--- src/rtl/rr_arbiter.sv ---
// Round-robin / fixed-priority request arbiter with registered one-hot grant.
// Define RR_ARBITER_TIMEOUT_EN to add a hold-timeout that pre-empts long grants.
module rr_arbiter #(
  parameter int N        = 4,
  parameter int RR_MODE  = 1,
  parameter int MAX_HOLD = 16
) (
  input  logic                 clk,
  input  logic                 rst_n,
  input  logic [N-1:0]         req,
  output logic [N-1:0]         gnt,
  output logic                 gnt_valid,
  output logic [$clog2(N)-1:0] gnt_id
);

  localparam int IDW = $clog2(N);
  localparam logic [N-1:0] GNT_ONE = {{(N-1){1'b0}}, 1'b1};
  localparam logic [IDW:0] N_W     = (IDW+1)'(N);

  if (N < 2 || N > 16 || MAX_HOLD < 1 || MAX_HOLD > 255) begin : g_bad_param
    $error("rr_arbiter: N must be 2..16 and MAX_HOLD 1..255");
  end

  typedef enum logic {IDLE, BUSY} state_t;

  state_t         state_q, state_nxt;
  logic [N-1:0]   gnt_q, gnt_nxt;
  logic [IDW-1:0] gnt_id_q, gnt_id_nxt;
  logic [IDW-1:0] last_id_q, last_id_nxt;

  logic [N-1:0]   cand;
  logic [IDW:0]   start_w, scan_w;
  logic           win_found;
  logic [IDW-1:0] win_id;
  logic           take, drop;

`ifdef RR_ARBITER_TIMEOUT_EN
  logic [7:0] hold_cnt_q, hold_cnt_nxt;
  logic       expired;
  assign expired = (hold_cnt_q == 8'(MAX_HOLD));
`endif

  // The holder is never a candidate: it is either releasing or being pre-empted.
  always_comb begin
    cand = req;
    if (state_q == BUSY) cand[gnt_id_q] = 1'b0;
  end

  // Circular scan from the pointer; fixed priority always starts at index 0.
  always_comb begin
    win_found = 1'b0;
    win_id    = '0;
    scan_w    = '0;
    start_w   = '0;
    if (RR_MODE != 0) begin
      start_w = {1'b0, last_id_q} + (IDW+1)'(1);
      if (start_w >= N_W) start_w = start_w - N_W;
    end
    for (int k = 0; k < N; k++) begin
      scan_w = start_w + (IDW+1)'(k);
      if (scan_w >= N_W) scan_w = scan_w - N_W;
      if (!win_found && cand[scan_w[IDW-1:0]]) begin
        win_found = 1'b1;
        win_id    = scan_w[IDW-1:0];
      end
    end
  end

  // NOTE: every signal assigned in a combinational block gets a default first,
  // so no path leaves it unassigned and no latch is inferred.
  always_comb begin
    state_nxt   = state_q;
    gnt_nxt     = gnt_q;
    gnt_id_nxt  = gnt_id_q;
    last_id_nxt = last_id_q;
    take        = 1'b0;
    drop        = 1'b0;
    case (state_q)
      IDLE: take = win_found;
      BUSY: begin
        if (!req[gnt_id_q]) begin
          take = win_found;
          drop = !win_found;
        end
`ifdef RR_ARBITER_TIMEOUT_EN
        else if (expired && win_found) begin
          take = 1'b1;
        end
`endif
      end
      default: drop = 1'b1;
    endcase

    if (take) begin
      state_nxt   = BUSY;
      gnt_nxt     = GNT_ONE << win_id;
      gnt_id_nxt  = win_id;
      last_id_nxt = win_id;
    end else if (drop) begin
      state_nxt  = IDLE;
      gnt_nxt    = '0;
      gnt_id_nxt = '0;
    end
  end

`ifdef RR_ARBITER_TIMEOUT_EN
  always_comb begin
    hold_cnt_nxt = hold_cnt_q;
    if (take || drop)                       hold_cnt_nxt = '0;
    else if (state_q == BUSY && !expired)   hold_cnt_nxt = hold_cnt_q + 8'd1;
  end

  always_ff @(posedge clk or negedge rst_n) begin
    if (!rst_n) hold_cnt_q <= '0;
    else        hold_cnt_q <= hold_cnt_nxt;
  end
`endif

  // NOTE: state registers use non-blocking assignments so every flop samples
  // the pre-edge values, independent of statement order.
  always_ff @(posedge clk or negedge rst_n) begin
    if (!rst_n) begin
      state_q   <= IDLE;
      gnt_q     <= '0;
      gnt_id_q  <= '0;
      last_id_q <= IDW'(N - 1);
    end else begin
      state_q   <= state_nxt;
      gnt_q     <= gnt_nxt;
      gnt_id_q  <= gnt_id_nxt;
      last_id_q <= last_id_nxt;
    end
  end

  assign gnt       = gnt_q;
  assign gnt_valid = (state_q == BUSY);
  assign gnt_id    = gnt_id_q;

endmodule

--- config.mk ---
export PLATFORM = asap7
export DESIGN_NAME = rr_arbiter
export DESIGN_NICKNAME = d
export VERILOG_FILES = /design/src/rtl/rr_arbiter.sv
export SDC_FILE = /design/constraint.sdc
export NUM_CORES = 1
export LEC_CHECK = 0
export BUFFER_PORTS_ARGS = -buffer_cell BUFx2_ASAP7_75t_R
export CAP_MARGIN = 20
export CORE_MARGIN = 1
export CORE_UTILIZATION = 50
export CORNER = BC
export CTS_CLUSTER_SIZE = 30
export DETAILED_ROUTE_END_ITERATION = 16
export PLACE_DENSITY_LB_ADDON = 0.25
export SYNTH_ARGS = -nofsm -noshare
export SYNTH_HDL_FRONTEND = slang
export SYNTH_SLANG_ARGS = --single-unit
--- constraint.sdc ---
# times in ps, capacitances in fF
create_clock -name clk -period 200 [get_ports clk]
set_clock_uncertainty 5 [all_clocks]
set_input_delay 40 -clock clk [delete_from_list [all_inputs] [get_ports clk]]
set_output_delay 40 -clock clk [all_outputs]
set_load 2 [all_outputs]
--- asap7_excerpts/config.mk ---
# Excerpt of asap7/config.mk
# A value set with ?= is a default, which the design's own settings replace.
export DONT_USE_CELLS          = *x1p*_ASAP7* *xp*_ASAP7*
export DONT_USE_CELLS          += SDF* ICG*
export PLACE_DENSITY ?= 0.60
export MIN_ROUTING_LAYER       ?= M2
export MIN_CLK_ROUTING_LAYER   ?= M4
export MAX_ROUTING_LAYER       ?= M7
--- asap7_excerpts/tech.lef ---
# Excerpt of asap7/lef/asap7_tech_1x_201209.lef
LAYER M1
  TYPE ROUTING ;
  DIRECTION VERTICAL ;
  PITCH 0.036 ;
  WIDTH 0.018 ;
END M1
LAYER M2
  TYPE ROUTING ;
  DIRECTION HORIZONTAL ;
  WIDTH 0.018 ;
  PITCH 0.045 0.036 ;
END M2
LAYER M3
  TYPE ROUTING ;
  DIRECTION VERTICAL ;
  PITCH 0.036 ;
  WIDTH 0.018 ;
END M3
LAYER M4
  TYPE ROUTING ;
  DIRECTION HORIZONTAL ;
  PITCH 0.048 ;
  WIDTH 0.024 ;
END M4
LAYER M5
  TYPE ROUTING ;
  DIRECTION VERTICAL ;
  PITCH 0.048 ;
  WIDTH 0.024 ;
END M5
LAYER M6
  TYPE ROUTING ;
  DIRECTION HORIZONTAL ;
  PITCH 0.064 ;
  WIDTH 0.032 ;
END M6
LAYER M7
  TYPE ROUTING ;
  DIRECTION VERTICAL ;
  PITCH 0.064 ;
  WIDTH 0.032 ;
  TYPE ROUTING ;
  DIRECTION VERTICAL ;
END M7
# Excerpt of asap7/lef/asap7sc7p5t_28_R_1x_220121a.lef
SITE asap7sc7p5t
  CLASS CORE ;
  SIZE 0.054 BY 0.270 ;
END asap7sc7p5t
--- asap7_excerpts/setRC.tcl ---
# Excerpt of asap7/setRC.tcl
# kohm/um and fF/um, for estimates until the routed wires are extracted.
set_layer_rc -layer M2 -resistance 4.62311E-02 -capacitance 1.84542E-01
set_layer_rc -layer M3 -resistance 3.63251E-02 -capacitance 1.53955E-01
set_layer_rc -layer M4 -resistance 2.03083E-02 -capacitance 1.89434E-01
set_layer_rc -layer M5 -resistance 1.93005E-02 -capacitance 1.71593E-01
set_layer_rc -layer M6 -resistance 1.18619E-02 -capacitance 1.76146E-01
set_layer_rc -layer M7 -resistance 1.25311E-02 -capacitance 1.47030E-01
set_wire_rc -signal -resistance 3.23151E-02 -capacitance 1.73323E-01
set_wire_rc -clock -resistance 5.13971E-02 -capacitance 1.44549E-01
--- asap7_excerpts/cells.lib ---
/* An excerpt, not the whole library; the values are those that the flow read. It holds, for a
   selection of cell families, the type with the most total area after synthesis of the first run.
   It also covers part of the worst setup path after layout of the first run. Some of that path's
   arcs have their delay table, with only the index points near the path's slews and loads. Where
   several tables fit an arc's edges, the slowest sets its delay; tables that set no delay on this
   path are left out. The other tables are samples, cut to their first index points. Units and
   nominal conditions, the same in each file, are given once. Other cells, attributes and tables are
   omitted. */
/* asap7/lib/NLDM/asap7sc7p5t_AO_RVT_FF_nldm_211120.lib.gz */
library (asap7sc7p5t_AO_RVT_FF_nldm_211120) {
  delay_model : table_lookup;
  capacitive_load_unit (1,ff);
  leakage_power_unit : "1pW";
  time_unit : "1ps";
  voltage_unit : "1V";
  nom_temperature : 0;
  nom_voltage : 0.77;
  operating_conditions (PVT_0P77V_0C) {
    process : 1;
    temperature : 0;
    voltage : 0.77;
  }
  lu_table_template (delay_template_7x7_x1) {
    variable_1 : input_net_transition;
    variable_2 : total_output_net_capacitance;
  }
  power_lut_template (power_template_7x7_x1) {
    variable_1 : input_transition_time;
    variable_2 : total_output_net_capacitance;
  }
  cell (AO22x2_ASAP7_75t_R) {
    area : 0.1458;
    pin (Y) {
      direction : output;
      function : "(A1 * A2) + (B1 * B2)";
      max_capacitance : 92.16;
      timing () {
        related_pin : "B2";
        timing_sense : positive_unate;
        timing_type : combinational;
        when : "(!A1 * A2 * B1)";
        cell_fall (delay_template_7x7_x1) {
          index_1 ("10, 20");
          index_2 ("1.44, 2.88");
          values ( \
            "19.6707, 22.0174", \
            "22.593, 25.0841" \
          );
        }
      }
    }
    pin (A1) {
      direction : input;
      capacitance : 0.572704;
      rise_capacitance : 0.572704;
      fall_capacitance : 0.572347;
    }
    pin (A2) {
      direction : input;
      capacitance : 0.622443;
      rise_capacitance : 0.615006;
      fall_capacitance : 0.622443;
    }
    pin (B1) {
      direction : input;
      capacitance : 0.609381;
      rise_capacitance : 0.609381;
      fall_capacitance : 0.601837;
    }
    pin (B2) {
      direction : input;
      capacitance : 0.648766;
      rise_capacitance : 0.648766;
      fall_capacitance : 0.64873;
    }
  }
  cell (AOI221x1_ASAP7_75t_R) {
    area : 0.20412;
    leakage_power () {
      value : 61.2019;
    }
    pin (Y) {
      direction : output;
      function : "(!A1 * !B1 * !C) + (!A1 * !B2 * !C) + (!A2 * !B1 * !C) + (!A2 * !B2 * !C)";
      max_capacitance : 46.08;
      internal_power () {
        related_pin : "C";
        when : "(!A1 * !A2 * !B1 * !B2)";
        rise_power (power_template_7x7_x1) {
          index_1 ("5, 10, 20");
          index_2 ("0.72, 1.44");
          values ( \
            "0.271963, 0.275277", \
            "0.265318, 0.268745", \
            "0.264498, 0.267026" \
          );
        }
      }
    }
    pin (A1) {
      direction : input;
      capacitance : 0.975663;
      rise_capacitance : 0.958602;
      fall_capacitance : 0.975663;
    }
    pin (A2) {
      direction : input;
      capacitance : 0.929709;
      rise_capacitance : 0.919729;
      fall_capacitance : 0.929709;
    }
    pin (B1) {
      direction : input;
      capacitance : 0.978058;
      rise_capacitance : 0.962469;
      fall_capacitance : 0.978058;
    }
    pin (B2) {
      direction : input;
      capacitance : 0.937198;
      rise_capacitance : 0.927948;
      fall_capacitance : 0.937198;
    }
    pin (C) {
      direction : input;
      capacitance : 0.953341;
      rise_capacitance : 0.953341;
      fall_capacitance : 0.952166;
    }
  }
}
/* asap7/lib/NLDM/asap7sc7p5t_OA_RVT_FF_nldm_211120.lib.gz */
library (asap7sc7p5t_OA_RVT_FF_nldm_211120) {
  lu_table_template (delay_template_7x7_x1) {
    variable_1 : input_net_transition;
    variable_2 : total_output_net_capacitance;
  }
  cell (OA211x2_ASAP7_75t_R) {
    area : 0.11664;
    pin (Y) {
      direction : output;
      function : "(A1 * B * C) + (A2 * B * C)";
      max_capacitance : 92.16;
      timing () {
        related_pin : "B";
        timing_sense : positive_unate;
        timing_type : combinational;
        when : "(A1 * A2 * C)";
        cell_fall (delay_template_7x7_x1) {
          index_1 ("5, 10, 20");
          index_2 ("1.44, 2.88, 5.76");
          values ( \
            "25.5709, 28.4498, 33.0229", \
            "27.1545, 30.0301, 34.6137", \
            "30.2822, 33.1619, 37.7473" \
          );
        }
      }
    }
    pin (A1) {
      direction : input;
      capacitance : 0.541166;
      rise_capacitance : 0.536639;
      fall_capacitance : 0.541166;
    }
    pin (A2) {
      direction : input;
      capacitance : 0.570419;
      rise_capacitance : 0.570067;
      fall_capacitance : 0.570419;
    }
    pin (B) {
      direction : input;
      capacitance : 0.437017;
      rise_capacitance : 0.437017;
      fall_capacitance : 0.430291;
    }
    pin (C) {
      direction : input;
      capacitance : 0.447261;
      rise_capacitance : 0.447261;
      fall_capacitance : 0.439142;
    }
  }
}
/* asap7/lib/NLDM/asap7sc7p5t_SIMPLE_RVT_FF_nldm_211120.lib.gz */
library (asap7sc7p5t_SIMPLE_RVT_FF_nldm_250407) {
  lu_table_template (delay_template_7x7) {
    variable_1 : input_net_transition;
    variable_2 : total_output_net_capacitance;
  }
  cell (NAND2x1_ASAP7_75t_R) {
    area : 0.08748;
    cell_leakage_power : 73.0228;
    leakage_power () {
      value : 73.0228;
    }
    pin (Y) {
      direction : output;
      function : "(!A) + (!B)";
      max_capacitance : 46.08;
    }
    pin (A) {
      direction : input;
      capacitance : 1.07898;
      rise_capacitance : 1.07898;
      fall_capacitance : 1.04531;
    }
    pin (B) {
      direction : input;
      capacitance : 1.08055;
      rise_capacitance : 1.07894;
      fall_capacitance : 1.08055;
    }
  }
  cell (OR3x2_ASAP7_75t_R) {
    area : 0.10206;
    pin (Y) {
      direction : output;
      function : "(A) + (B) + (C)";
      max_capacitance : 92.16;
      timing () {
        related_pin : "A";
        timing_sense : positive_unate;
        timing_type : combinational;
        cell_fall (delay_template_7x7) {
          index_1 ("5, 10, 20");
          index_2 ("1.44, 2.88");
          values ( \
            "22.7368, 25.6574", \
            "23.9562, 26.8677", \
            "26.8068, 29.7121" \
          );
        }
      }
    }
    pin (A) {
      direction : input;
      capacitance : 0.654571;
      rise_capacitance : 0.654571;
      fall_capacitance : 0.653536;
    }
    pin (B) {
      direction : input;
      capacitance : 0.613134;
      rise_capacitance : 0.601292;
      fall_capacitance : 0.613134;
    }
    pin (C) {
      direction : input;
      capacitance : 0.643408;
      rise_capacitance : 0.630368;
      fall_capacitance : 0.643408;
    }
  }
}
/* asap7/lib/NLDM/asap7sc7p5t_SEQ_RVT_FF_nldm_220123.lib */
library (asap7sc7p5t_SEQ_RVT_FF_nldm_220123) {
  lu_table_template (delay_template_7x7) {
    variable_1 : input_net_transition;
    variable_2 : total_output_net_capacitance;
  }
  power_lut_template (passive_power_template_7x1) {
    variable_1 : input_transition_time;
  }
  cell (DFFASRHQNx1_ASAP7_75t_R) {
    area : 0.37908;
    leakage_power () {
      value : 190.671;
    }
    pin (QN) {
      direction : output;
      function : "IQN";
      max_capacitance : 46.08;
      timing () {
        related_pin : "CLK";
        timing_sense : non_unate;
        timing_type : rising_edge;
        cell_fall (delay_template_7x7) {
          index_1 ("10, 20");
          index_2 ("0.72, 1.44, 2.88");
          values ( \
            "38.0546, 41.9779, 48.2945", \
            "40.8568, 44.7739, 51.0991" \
          );
        }
      }
    }
    pin (CLK) {
      direction : input;
      capacitance : 0.503152;
      rise_capacitance : 0.503152;
      fall_capacitance : 0.502958;
      internal_power () {
        when : "(!D * !RESETN * !SETN * !QN)";
        rise_power (passive_power_template_7x1) {
          index_1 ("5, 10");
          values ( \
            "0.3345, 0.32966" \
          );
        }
      }
    }
    pin (D) {
      direction : input;
      capacitance : 0.623429;
      rise_capacitance : 0.623429;
      fall_capacitance : 0.620511;
    }
    pin (RESETN) {
      direction : input;
      capacitance : 0.802909;
      rise_capacitance : 0.802909;
      fall_capacitance : 0.800303;
    }
    pin (SETN) {
      direction : input;
      capacitance : 1.16446;
      rise_capacitance : 1.16211;
      fall_capacitance : 1.16446;
    }
    ff (IQN,IQNN) {
      clear : "!SETN";
      clocked_on : "CLK";
      next_state : "!D";
      preset : "!RESETN";
    }
  }
}
# The excerpt's cells in the synthesized netlist of the first run
[synth_cells_by_type]
columns = ["cell", "count", "area_um2"]
rows = [
  ["DFFASRHQNx1", 9, 3.412],
  ["AOI221x1", 3, 0.612],
  ["NAND2x1", 6, 0.525],
  ["OA211x2", 3, 0.350],
  ["AO22x2", 2, 0.292],
  ["OR3x2", 2, 0.204],
  ["other types (23)", 57, 5.890],
  ["total", 82, 11.285],
]

# Worst setup path after layout of the first run, arc by arc
# With extracted wires. A load is pins plus wire; the timer also models wire resistance, so a delay can differ from the table's value at that load.
[layout_launch]
path_type = "register to register"
launch_clk_at_ps = 28.7
[layout_arcs]
columns = ["cell", "pins", "edges", "input_wire_delay_ps", "in_slew_ps", "output_load_fF", "cell_delay_ps", "t_out_ps"]
rows = [
  ["DFFASRHQNx1", "CLK to QN", "rise to fall", 0.0, 13.9, 1.18, 41.6, 70.3],
  ["BUFx3", "A to Y", "fall to fall", 0.1, 17.3, 5.09, 19.5, 90.0],
  ["XNOR2x1", "B to Y", "fall to fall", 0.3, 12.4, 1.51, 17.0, 107.3],
  ["OR3x2", "A to Y", "fall to fall", 0.2, 14.8, 2.24, 26.8, 134.3],
  ["OA211x2", "B to Y", "fall to fall", 0.2, 12.4, 2.27, 29.4, 164.0],
  ["AO22x2", "B2 to Y", "fall to fall", 0.2, 13.5, 1.68, 21.1, 185.3],
  ["AOI221x1", "A2 to Y", "fall to rise", 0.1, 9.0, 3.05, 20.2, 205.7],
  ["AO32x1", "A3 to Y", "rise to rise", 0.5, 33.6, 1.07, 21.6, 227.7],
]
[layout_capture]
arrival_ps = 227.8
t_required_ps = 210.1
slack_ps = -17.8

==> Implementation_results.wiki, run 1 <==
{| class="wikitable"
! Metric !! Value
|-
| Crit Path Category || reg -> reg
|-
| Timing startpoint of the critical path || last_id_q[0]$_DFFE_PN1P_
|-
| All-Layer GR Usage || between 6 and 7%
|-
| Area added between synthesis and finish || 38.5%
|-
| Area occupied by registers || 3.41 µm²
|-
| Dominant synthesized flop cell || DFFASRHQNx1_ASAP7_75t_R
|-
| Number of fill cells in the layout || 117
|-
| Worst setup EP type || register
|-
| Antenna viol nets, final || 0
|-
| Die boundary width || 6.75 µm
|-
| Tightest Pin Transition || 42.0 ps
|-
| Remaining global-route overflow || 0
|-
| Number of endpoints with negative hold slack in the final report || 0
|-
| Crit path DAT || approximately 230 ps
|-
| Unrepaired setup endpoints after global routing || true
|-
| Number of global-route vias before repair || 886
|-
| DR WL M3 || 121 µm
|-
| Maximum number of pins on one net before global-route repair || 10
|-
| Total number of placement rows || 17
|-
| Share of synthesized flip-flops with an asynchronous set or reset || 100%
|-
| Share of layout cells above drive strength 1 || 50.4%
|-
| Overall die area || 45.6 µm²
|-
| Most instantiated library cell after synthesis || INVx1_ASAP7_75t_R
|-
| Final cycle utilization of the critical path || 109%
|-
| Largest cells by area after synthesis || DFFASRHQNx1_ASAP7_75t_R (30%), AOI221x1_ASAP7_75t_R (5.4%), NAND2x1_ASAP7_75t_R (4.7%)
|-
| Final Worst Setup Slack || -17.8 ps
|-
| Achievable frequency || 4.59 GHz
|-
| Flop and latch count out of synthesis || 9
|-
| Via count || between 900 and 1000
|-
| Largest area contributor in the netlist || DFFASRHQNx1_ASAP7_75t_R
|-
| Buffer levels on the longest clock path || 2
|-
| Slew Viols, Final || 0
|-
| Commonest cells in the netlist || INVx1_ASAP7_75t_R (11), DFFASRHQNx1_ASAP7_75t_R (9), NAND2x1_ASAP7_75t_R (6), NOR2x1_ASAP7_75t_R (6), AND2x2_ASAP7_75t_R (5)
|-
| Type of the tightest min-delay check || in -> async
|-
| First-pass GRT wire length || 372 µm
|-
| Detailed router's first-iteration violation count || 30
|-
| Run status || complete, but fails checks
|-
| Max-slew headroom || 86.9%
|-
| Proportion of synthesized chip area in sequential cells || between 30% and 40%
|-
| Number of distinct standard cells referenced by the synthesized netlist || 29
|-
| Insertion delay to the later sink of the worst-skew pair || 29 ps
|-
| Number of top-level design ports || 13
|-
| Violated checks || negative setup slack
|-
| Die span in y || roughly 6.8 µm
|-
| Clock tree from TritonCTS || built
|-
| Number of port buffers || 12
|-
| Num Clock Sinks || 9
|-
| Type of element launching the critical path || register
|-
| Wire length on M4 || 21 µm
|-
| Time the final worst path needs with I/O delays and setup || 218 ps
|-
| Worst-path maximum fanout || 4
|-
| Core Box Area || 21.6 µm²
|-
| Gate count after technology mapping || 82
|-
| Post-DP HPWL || between 150 and 200 µm
|-
| DRC violations left || 0
|-
| Synth top area share || 30.2%
|-
| Post-route setup TNS || -112 ps
|-
| Cell at the slowest stage of the critical path || DFFASRHQNx1_ASAP7_75t_R
|-
| Via/cell ratio || between 5 and 6
|-
| Number of nets in the final layout || approximately 130
|-
| # diodes || 0
|-
| Largest stage delay, worst path || 42 ps
|-
| Total of max-cap violations || 0
|-
| Mean Syn Cell Area || 0.138 µm²
|-
| Wire length the detailed router placed on M2 || 73 µm
|-
| Placed Area || 15.0 µm²
|-
| Required arrival time at the worst endpoint || 210 ps
|-
| Starting utilization of the core area || between 50 and 60%
|-
| End-of-flow core utilization || roughly 72%
|-
| Critical Path, Cell by Cell || BUFx3 -> XNOR2x1 -> OR3x2 -> OA211x2 -> AO22x2 -> AOI221x1 -> AO32x1
|-
| Post-Layout Inst Area || ~16 µm²
|-
| Initial DRT Pass Iterations || 4
|-
| Area of the multi-input gates || 6.81 µm²
|-
| Detailed Route WL || 222 µm
|-
| Hold_ws || about 3.6 ps
|-
| FF-to-FF Start || last_id_q[0]$_DFFE_PN1P_
|-
| Post-synthesis cell area || ~11 µm²
|-
| Clk pin slew, worst setup/hold paths || 14 ps
|-
| TritonCTS Buffers || 3
|-
| H-tree depth reported by CTS || 1
|-
| Number of setup violations in the final report || 9
|-
| Average routed wire per standard cell || 1.38 µm
|-
| Synth warn || 1
|-
| Cell chosen for the clock root || BUFx2_ASAP7_75t_R
|-
| Gpl congestion || 0.471
|}
[state kept, by name (all words and copies together), names as in the netlist]
| name | cells |
|---|---|
| gnt_id | 2 |
| gnt_valid | 1 |
| last_id_q | 2 |
| gnt | 4 |
[cell usage in the layout, fill, tap and decap left out]
cell | netlist | final
XOR2x2_ASAP7_75t_R | 1 | 1
AO221x2_ASAP7_75t_R | 2 | 2
NAND2x1_ASAP7_75t_R | 6 | 6
OR2x2_ASAP7_75t_R | 3 | 3
AO221x1_ASAP7_75t_R | 2 | 2
AND2x2_ASAP7_75t_R | 5 | 5
OA211x2_ASAP7_75t_R | 3 | 3
AO22x1_ASAP7_75t_R | 1 | 1
AOI22x1_ASAP7_75t_R | 1 | 1
AND3x4_ASAP7_75t_R | 1 | 1
INVx5_ASAP7_75t_R | 1 | 1
DFFASRHQNx1_ASAP7_75t_R | 9 | 9
BUFx3_ASAP7_75t_R | 0 | 21
OR2x4_ASAP7_75t_R | 1 | 1
INVx1_ASAP7_75t_R | 11 | 11
AND2x4_ASAP7_75t_R | 1 | 1
XNOR2x1_ASAP7_75t_R | 1 | 1
NOR2x1_ASAP7_75t_R | 6 | 6
OR3x2_ASAP7_75t_R | 2 | 2
AO22x2_ASAP7_75t_R | 2 | 2
AOI211x1_ASAP7_75t_R | 1 | 1
AO21x1_ASAP7_75t_R | 4 | 4
OAI22x1_ASAP7_75t_R | 3 | 3
TIEHIx1_ASAP7_75t_R | 1 | 9
OA21x2_ASAP7_75t_R | 2 | 2
AO32x1_ASAP7_75t_R | 1 | 1
AOI221x1_ASAP7_75t_R | 3 | 3
OAI21x1_ASAP7_75t_R | 4 | 4
BUFx6f_ASAP7_75t_R | 3 | 3
BUFx2_ASAP7_75t_R | 0 | 16
NAND3x1_ASAP7_75t_R | 1 | 1
[what timing repair did]
| item | in CTS | in global routing |
|---|---|---|
| setup buffers | 4 | 0 |
| gates resized for setup | 0 | 0 |
| gates cloned | 0 | 0 |
| hold buffers | 0 | 0 |
| pin swaps | 3 | 11 |
| setup endpoints to repair | 8 | 9 |
[critical path: cells and delay by family (launching register included)]
family	cells	cell delay, ps
AOI/OAI and AO/OA	4	92
DFF	1	42
and+or+nand+nor	1	27
xor gates and xnor gates	1	17
buffers and inverters	1	20
[final cells by class]
class,instances,share of cell area [%]
inverter,12,3.73
multi-input combinational,57,43.6
clock buffer,4,1.87
timing repair buffer,36,20.1
sequential,9,21.8
tie,9,2.52
tap,34,6.34
[kinds of logic (layout without fill, tap and decap cells)]
kind of cell	count (synthesis)	count (layout)	synth area share [%]
buf+inv	15	52	9.04
xor+xnor	2	2	2.97
other cells	1	9	0.388
compound gates	29	29	34.5
simple gates	26	26	22.9
flops	9	9	30.2
[layer usage]
layer / global-route usage [%] / vias to the layer above / part of all wire, %
M2: 13.6 / 512 / 33
M4: 2.50 / 10 / 9.5
M7: 0 / - / 0
M5: 1.87 / 0 / 2.7
M3: 14.4 / 44 / 55
M6: 0 / 0 / 0
M1: - / 368 / -
[through the flow]
stage	setup WS [ps]	cells
final	-17.8	161
after global placement	-14.7	153
after floorplan	-15.9	90
after global routing	-19.9	161
after CTS	-14.7	161
after detailed placement	-15.9	153
[path summary, 6_finish.rpt]
check,end,slack [ps],cells after the start
setup / recovery,gnt_id[0]$_DFFE_PN0P_,-18,7
hold / removal,gnt[1]$_DFFE_PN0P_,4,1
setup reg to reg,gnt_id[0]$_DFFE_PN0P_,-18,7
hold reg to reg,gnt[1]$_DFFE_PN0P_,34,1
max in group asynchronous,last_id_q[0]$_DFFE_PN1P_,163,1
min in group clk,gnt[1]$_DFFE_PN0P_,34,1
Power of run 1 is not shown: default switching activity piles up to over one toggle a cycle in this logic, so the estimate is an artifact.
==> run 2, diff against run 1 <==
Settings changed: CORE_ASPECT_RATIO set to 0.75.
==> Implementation_results.wiki, run 2 (same netlist as run 1, synthesis figures left out) <==
{| class="wikitable"
! Metric !! Value
|-
| Number of fill cells in the layout || 109 (was 117)
|-
| Crit Path Category || reg -> reg (unchanged)
|-
| Num Clock Sinks || 9 (unchanged)
|-
| Antenna viol nets, final || 0 (unchanged)
|-
| Area added between synthesis and finish || 32.9% (was 38.5%)
|-
| Achievable frequency || 4.62 GHz (was 4.59 GHz)
|-
| Final cycle utilization of the critical path || 108% (was 109%)
|-
| Die boundary width || 7.49 µm (was 6.75 µm)
|-
| End-of-flow core utilization || 72.8% (was 72.5%)
|-
| Starting utilization of the core area || 54.7% (was 52.3%)
|-
| Type of the tightest min-delay check || in -> async (unchanged)
|-
| Violated checks || negative setup slack (unchanged)
|-
| Via/cell ratio || 6.27 (was 5.80)
|-
| Type of element launching the critical path || register (unchanged)
|-
| Unrepaired setup endpoints after global routing || true (unchanged)
|-
| TritonCTS Buffers || 3 (unchanged)
|-
| Required arrival time at the worst endpoint || 211 ps (was 210 ps)
|-
| First-pass GRT wire length || 382 µm (was 372 µm)
|-
| # diodes || 0 (unchanged)
|-
| Tightest Pin Transition || 43.0 ps (was 42.0 ps)
|-
| DR WL M3 || 105 µm (was 121 µm)
|-
| Post-route setup TNS || -91.3 ps (was -112 ps)
|-
| Flip-flop count of the largest register after layout || 4 (unchanged)
|-
| Average routed wire per standard cell || 1.45 µm (was 1.38 µm)
|-
| Crit path DAT || 227 ps (was 228 ps)
|-
| Worst-path maximum fanout || 5 (was 4)
|-
| Clk pin slew, worst setup/hold paths || 14 ps (about the same)
|-
| Slew Viols, Final || 0 (unchanged)
|-
| CTS resizes || 0 (unchanged)
|-
| Cell chosen for the clock root || BUFx2_ASAP7_75t_R (unchanged)
|-
| Number of nets in the final layout || 131 (was 134)
|-
| DRC violations left || 0 (unchanged)
|-
| Core Box Area || 20.6 µm² (was 21.6 µm²)
|-
| Placed cell count || 145 (was 153)
|-
| Initial DRT Pass Iterations || 2 (was 4)
|-
| Area occupied by registers || 3.41 µm² (unchanged)
|-
| Area of the multi-input gates || 6.81 µm² (unchanged)
|-
| Detailed Route WL || 220 µm (was 222 µm)
|-
| Wire length on M4 || 27 µm (was 21 µm)
|-
| Total number of placement rows || 14 (was 17)
|-
| Worst setup slack before clock tree synthesis || -16.6 ps (was -15.9 ps)
|-
| Number of top-level design ports || 13 (unchanged)
|-
| CTS Hold Bufs || 0 (unchanged)
|-
| Most frequent cells in the layout || BUFx3_ASAP7_75t_R (20), BUFx2_ASAP7_75t_R (17), INVx1_ASAP7_75t_R (11) (was BUFx3_ASAP7_75t_R (21), BUFx2_ASAP7_75t_R (16), INVx1_ASAP7_75t_R (11))
|-
| Max-slew headroom || 86.6% (was 86.9%)
|-
| Detailed router's first-iteration violation count || 11 (was 30)
|-
| Maximum number of pins on one net before global-route repair || 10 (unchanged)
|-
| Post-DP HPWL || 180 µm (was 187 µm)
|-
| Gpl congestion || 0.495 (was 0.471)
|-
| All-Layer GR Usage || 6.56% (was 6.68%)
|-
| Number of global-route vias before repair || 878 (was 886)
|-
| Via count || 953 (was 934)
|-
| Run status || complete, but fails checks (unchanged)
|-
| H-tree depth reported by CTS || 1 (unchanged)
|-
| Remaining global-route overflow || 0 (unchanged)
|-
| Number of port buffers || 12 (unchanged)
|-
| Time the final worst path needs with I/O delays and setup || 217 ps (was 218 ps)
|-
| Share of layout cells above drive strength 1 || 49.2% (was 50.4%)
|-
| Clock tree from TritonCTS || built (unchanged)
|-
| Worst setup EP type || register (unchanged)
|-
| Final Worst Setup Slack || -16.6 ps (was -17.8 ps)
|-
| Number of endpoints with negative hold slack in the final report || 0 (unchanged)
|-
| Most common cell after layout, fill and taps aside || BUFx3_ASAP7_75t_R (unchanged)
|-
| Total of max-cap violations || 0 (unchanged)
|-
| Insertion delay to the later sink of the worst-skew pair || 29 ps (about the same)
|-
| Buffer levels on the longest clock path || 2 (unchanged)
|-
| Number of setup violations in the final report || 8 (was 9)
|-
| Wire length the detailed router placed on M2 || 80 µm (was 73 µm)
|-
| Overall die area || 45.8 µm² (was 45.6 µm²)
|-
| Number of cells in the finished layout apart from fillers || 152 (was 161)
|-
| Die span in y || 6.11 µm (was 6.75 µm)
|}
run 2: through the flow:
| step | hold WS, ps | cell area [µm²] |
|---|---|---|
| 6_report | 3.38 | 15.0 |
| 5_1_grt | 3.10 | 15.0 |
| 4_1_cts | 3.81 | 15.0 |
| 3_5_place_dp | 34.1 | 14.5 |
| 3_3_place_gp | 33.5 | 14.5 |
| 2_1_floorplan | 9.21 | 11.6 |
run 2: layer usage:
| metal | track usage [%] | vias up | part of all wire [%] |
|---|---|---|---|
| M1 | - | 363 | - |
| M5 | 1.97 | 0 | 3.2 |
| M3 | 13.0 | 65 | 48 |
| M2 | 14.2 | 512 | 36 |
| M7 | 0 | - | 0 |
| M6 | 0 | 0 | 0 |
| M4 | 2.83 | 13 | 12 |
run 2: worst max-delay path: stages (launching register included):
cell,delay [ps]
DFFASRHQNx1_ASAP7_75t_R,53
BUFx3_ASAP7_75t_R,22
NOR2x1_ASAP7_75t_R,7
AO221x2_ASAP7_75t_R,32
OR2x2_ASAP7_75t_R,19
AO22x2_ASAP7_75t_R,20
AOI221x1_ASAP7_75t_R,21
AO32x1_ASAP7_75t_R,24
run 2: layout make-up:
cell class / count / share of cell area [%]
repair buffers: 33 / 18.0
well taps: 28 / 5.44
multi-input cells: 57 / 45.4
tie cells: 9 / 2.62
inverters: 12 / 3.89
flip-flops and latches: 9 / 22.7
clock buffers: 4 / 1.94
run 2: repair_timing:
action                     in CTS  in global routing
setup endpoints to repair       9                  9
gates cloned                    1                  0
pin swaps                      10                  5
setup buffers                   2                  0
run 2: worst paths after layout:
path                                                  to                     start  cells after the start  slack [ps]
min in group clk                      gnt[0]$_DFFE_PN0P_        gnt[0]$_DFFE_PN0P_                      1          34
worst min-delay path                  gnt[0]$_DFFE_PN0P_                     rst_n                      1           3
worst max register to register     gnt_id[0]$_DFFE_PN0P_  last_id_q[0]$_DFFE_PN1P_                      7         -17
worst min register to register        gnt[0]$_DFFE_PN0P_        gnt[0]$_DFFE_PN0P_                      1          34
max in group asynchronous       last_id_q[0]$_DFFE_PN1P_                     rst_n                      1         162
worst max-delay path               gnt_id[0]$_DFFE_PN0P_  last_id_q[0]$_DFFE_PN1P_                      7         -17
Power of run 2 is left out for the same reason.
==> run 3, diff against run 2 <==
Settings changed: ABC_AREA set to 1.
==> Implementation_results.wiki, run 3 <==
{| class="wikitable"
! Metric !! Value
|-
| Largest stage delay, worst path || 43 ps (was 53 ps)
|-
| Synth warn || 1 (unchanged)
|-
| Area of the multi-input gates || 9.39 µm² (was 6.81 µm²)
|-
| Flop and latch count out of synthesis || 9 (unchanged)
|-
| Violated checks || negative setup slack (unchanged)
|-
| Average routed wire per standard cell || 1.35 µm (was 1.45 µm)
|-
| Overall die area || 57.2 µm² (was 45.8 µm²)
|-
| TritonCTS Buffers || 3 (unchanged)
|-
| Crit path DAT || 226 ps (was 227 ps)
|-
| All-Layer GR Usage || 6.52% (was 6.56%)
|-
| Area occupied by registers || 3.41 µm² (unchanged)
|-
| Area added between synthesis and finish || 25.8% (was 32.9%)
|-
| Dominant synthesized flop cell || DFFASRHQNx1_ASAP7_75t_R (unchanged)
|-
| Via/cell ratio || 5.57 (was 6.27)
|-
| Total of max-cap violations || 0 (unchanged)
|-
| Number of distinct standard cells referenced by the synthesized netlist || 24 (was 29)
|-
| Via count || 1080 (was 953)
|-
| Synth top area share || 22.2% (was 30.2%)
|-
| Most instantiated library cell after synthesis || OAI21x1_ASAP7_75t_R (was INVx1_ASAP7_75t_R)
|-
| Number of top-level design ports || 13 (unchanged)
|-
| Number of cells in the finished layout apart from fillers || 194 (was 152)
|-
| Detailed router's first-iteration violation count || 23 (was 11)
|-
| Share of synthesized cell area in full adder, half adder and majority cells || 0% (unchanged)
|-
| DRC violations left || 0 (unchanged)
|-
| Time the final worst path needs with I/O delays and setup || 216 ps (was 217 ps)
|-
| Post-DP HPWL || 233 µm (was 180 µm)
|-
| Number of endpoints with negative hold slack in the final report || 0 (unchanged)
|-
| Type of the tightest min-delay check || in -> async (unchanged)
|-
| Antenna viol nets, final || 0 (unchanged)
|-
| Largest area contributor in the netlist || DFFASRHQNx1_ASAP7_75t_R (unchanged)
|-
| Tightest Pin Transition || 51.4 ps (was 43.0 ps)
|-
| Critical Path, Cell by Cell || BUFx6f -> INVx8 -> NAND2x2 -> OAI21x1 -> NAND2x1 -> AOI21x1 -> NOR2x1 -> NOR2x1 -> NOR2x1 -> NOR2x1 -> OAI21x1 -> OAI21x1 (was BUFx3 -> NOR2x1 -> AO221x2 -> OR2x2 -> AO22x2 -> AOI221x1 -> AO32x1)
|-
| Worst setup EP type || register (unchanged)
|-
| Insertion delay to the later sink of the worst-skew pair || 29 ps (about the same)
|-
| Proportion of synthesized chip area in sequential cells || 22.2% (was 30.2%)
|-
| Die span in y || 6.81 µm (was 6.11 µm)
|-
| # diodes || 0 (unchanged)
|-
| Remaining global-route overflow || 0 (unchanged)
|-
| Clock tree from TritonCTS || built (unchanged)
|-
| Clk pin slew, worst setup/hold paths || 13 ps (was 14 ps)
|-
| Number of setup violations in the final report || 9 (was 8)
|-
| Type of element launching the critical path || register (unchanged)
|-
| Die boundary width || 8.41 µm (was 7.49 µm)
|-
| Core Box Area || 29.2 µm² (was 20.6 µm²)
|-
| Combinational family with the most area after synthesis || simple AND/OR/NAND/NOR gates (was compound AO/OA/AOI/OAI gates)
|-
| Placed cell count || 189 (was 145)
|-
| Run status || complete, but fails checks (unchanged)
|-
| Number of port buffers || 12 (unchanged)
|-
| Share of synthesized flip-flops with an asynchronous set or reset || 100% (unchanged)
|-
| First-pass GRT wire length || 453 µm (was 382 µm)
|-
| Commonest cells in the netlist || OAI21x1_ASAP7_75t_R (22), NAND2x1_ASAP7_75t_R (15), INVx1_ASAP7_75t_R (13) (was INVx1_ASAP7_75t_R (11), DFFASRHQNx1_ASAP7_75t_R (9), NAND2x1_ASAP7_75t_R (6), NOR2x1_ASAP7_75t_R (6), AND2x2_ASAP7_75t_R (5))
|-
| Buffer levels on the longest clock path || 2 (unchanged)
|-
| Worst-path maximum fanout || 5 (unchanged)
|-
| Placed Area || 18.9 µm² (was 14.5 µm²)
|-
| Final Worst Setup Slack || -15.8 ps (was -16.6 ps)
|-
| H-tree depth reported by CTS || 1 (unchanged)
|-
| Initial DRT Pass Iterations || 2 (unchanged)
|-
| Number of nets in the final layout || 167 (was 131)
|-
| Maximum number of pins on one net before global-route repair || 10 (unchanged)
|-
| Cell chosen for the clock root || BUFx2_ASAP7_75t_R (unchanged)
|-
| Starting utilization of the core area || 52.6% (was 54.7%)
|-
| Number of global-route vias before repair || 1057 (was 878)
|-
| Flip-flop count of the largest register after layout || 4 (unchanged)
|-
| Achievable frequency || 4.63 GHz (was 4.62 GHz)
|-
| Total number of placement rows || 17 (was 14)
|-
| Most repeated library cell on the critical path || NOR2x1_ASAP7_75t_R
|-
| Final cycle utilization of the critical path || 108% (about the same)
|-
| Fraction of the mapped netlist area in simple logic gates || 32.7% (was 22.9%)
|-
| Slew Viols, Final || 0 (unchanged)
|-
| End-of-flow core utilization || 66.2% (was 72.8%)
|-
| Most frequent cells in the layout || OAI21x1_ASAP7_75t_R (22), BUFx3_ASAP7_75t_R (18), BUFx2_ASAP7_75t_R (16) (was BUFx3_ASAP7_75t_R (20), BUFx2_ASAP7_75t_R (17), INVx1_ASAP7_75t_R (11))
|-
| Post-synthesis cell area || 15.4 µm² (was 11.3 µm²)
|-
| Area fraction in compound gates after synthesis || 26.7% (was 34.5%)
|-
| Mean Syn Cell Area || 0.132 µm² (was 0.138 µm²)
|-
| Post-Layout Inst Area || 19.4 µm² (was 15.0 µm²)
|-
| Wire length on M4 || 20 µm (was 27 µm)
|-
| Num Clock Sinks || 9 (unchanged)
|-
| Required arrival time at the worst endpoint || 210 ps (was 211 ps)
|-
| Share of layout cells above drive strength 1 || 37.5% (was 49.2%)
|-
| Cell at the slowest stage of the critical path || DFFASRHQNx1_ASAP7_75t_R (unchanged)
|-
| Most common cell after layout, fill and taps aside || OAI21x1_ASAP7_75t_R (was BUFx3_ASAP7_75t_R)
|-
| Unrepaired setup endpoints after global routing || true (unchanged)
|-
| Post-route setup TNS || -101 ps (was -91.3 ps)
|-
| Max-slew headroom || 83.9% (was 86.6%)
|-
| Wire length the detailed router placed on M2 || 108 µm (was 80 µm)
|-
| Top layer reached by signal wires || M5 (unchanged)
|-
| Detailed Route WL || 261 µm (was 220 µm)
|-
| Parity-gate share of the synthesized area counting xor and xnor cells || 1.14% (was 2.97%)
|-
| Number of fill cells in the layout || 170 (was 109)
|-
| Gate count after technology mapping || 117 (was 82)
|-
| Crit Path Category || reg -> reg (unchanged)
|-
| Gpl congestion || 0.492 (was 0.495)
|-
| DR WL M3 || 123 µm (was 105 µm)
|-
| Largest cells by area after synthesis || DFFASRHQNx1_ASAP7_75t_R (22%), OAI21x1_ASAP7_75t_R (17%), NAND2x1_ASAP7_75t_R (8.5%) (was DFFASRHQNx1_ASAP7_75t_R (30%), AOI221x1_ASAP7_75t_R (5.4%), NAND2x1_ASAP7_75t_R (4.7%))
|}
## run 3: changes by cell type after synthesis, moves of 3 or more
cell / before / now
AND2x2_ASAP7_75t_R: 5 / 0
AOI21x1_ASAP7_75t_R: 0 / 9
AOI221x1_ASAP7_75t_R: 3 / 0
BUFx12f_ASAP7_75t_R: 0 / 3
NAND2x1_ASAP7_75t_R: 6 / 15
NAND2x2_ASAP7_75t_R: 0 / 7
NOR2x1_ASAP7_75t_R: 6 / 12
OA211x2_ASAP7_75t_R: 3 / 0
OAI21x1_ASAP7_75t_R: 4 / 22
OAI22x1_ASAP7_75t_R: 3 / 0
OR2x2_ASAP7_75t_R: 3 / 0
## run 3: logic make-up (layout without fill, tap and decap cells)
kind of cell | count (synthesis) | after routing
AND/OR/NAND/NOR | 45 | 45
AO/OA/AOI/OAI | 36 | 36
XOR/XNOR | 1 | 1
buffers and inverters | 25 | 60
other | 1 | 9
flip-flops | 9 | 9
## run 3: final cells by class
class,count,area share (%)
clock buffer,4,1.51
inverter,21,8.81
multi-input combinational,82,48.5
sequential,9,17.6
tap,34,5.12
tie,9,2.03
timing repair buffer,35,16.4
## run 3: metal layers
metal / track usage, % / vias to the layer above
M7: 0 / -
M6: 0 / 0
M5: 2.45 / 0
M4: 1.78 / 12
M3: 12.6 / 54
M2: 15.1 / 570
M1: - / 444
## run 3: what timing repair did
action / 4_1_cts / 5_1_grt
endpoints found under the setup margin: 9 / 9
setup buffers: 1 / 0
pin swaps: 1 / 4
hold buffers: 0 / 0
resized for setup: 3 / 0
## run 3: final timing paths
check	startpoint	end	slack, ps	depth (start not counted)
hold / removal	rst_n	gnt[0]$_DFFE_PN0P_	4	1
min in group clk	gnt[2]$_DFFE_PN0P_	gnt[2]$_DFFE_PN0P_	45	3
max in group asynchronous	rst_n	last_id_q[1]$_DFFE_PN1P_	164	1
hold reg to reg	gnt[2]$_DFFE_PN0P_	gnt[2]$_DFFE_PN0P_	45	3
setup / recovery	gnt_valid$_DFFE_PN0P_	gnt[1]$_DFFE_PN0P_	-16	12
setup reg to reg	gnt_valid$_DFFE_PN0P_	gnt[1]$_DFFE_PN0P_	-16	12
## run 3: critical path: cells and delay by family (launching register included)
family,cells,cell delay [ps]
and+or+nand+nor,6,65
AOI/OAI and AO/OA,4,60
DFF,1,43
buffers and inverters,2,27
## run 3: through the flow
step	worst slack, ps	hold slack, ps
finish	-15.8	3.55
global route	-22.8	3.09
CTS	-14.3	3.79
detailed placement	-12.6	39.9
global placement	-11.7	39.9
floorplan	-35.7	9.21
Power of run 3 is left out for the same reason.
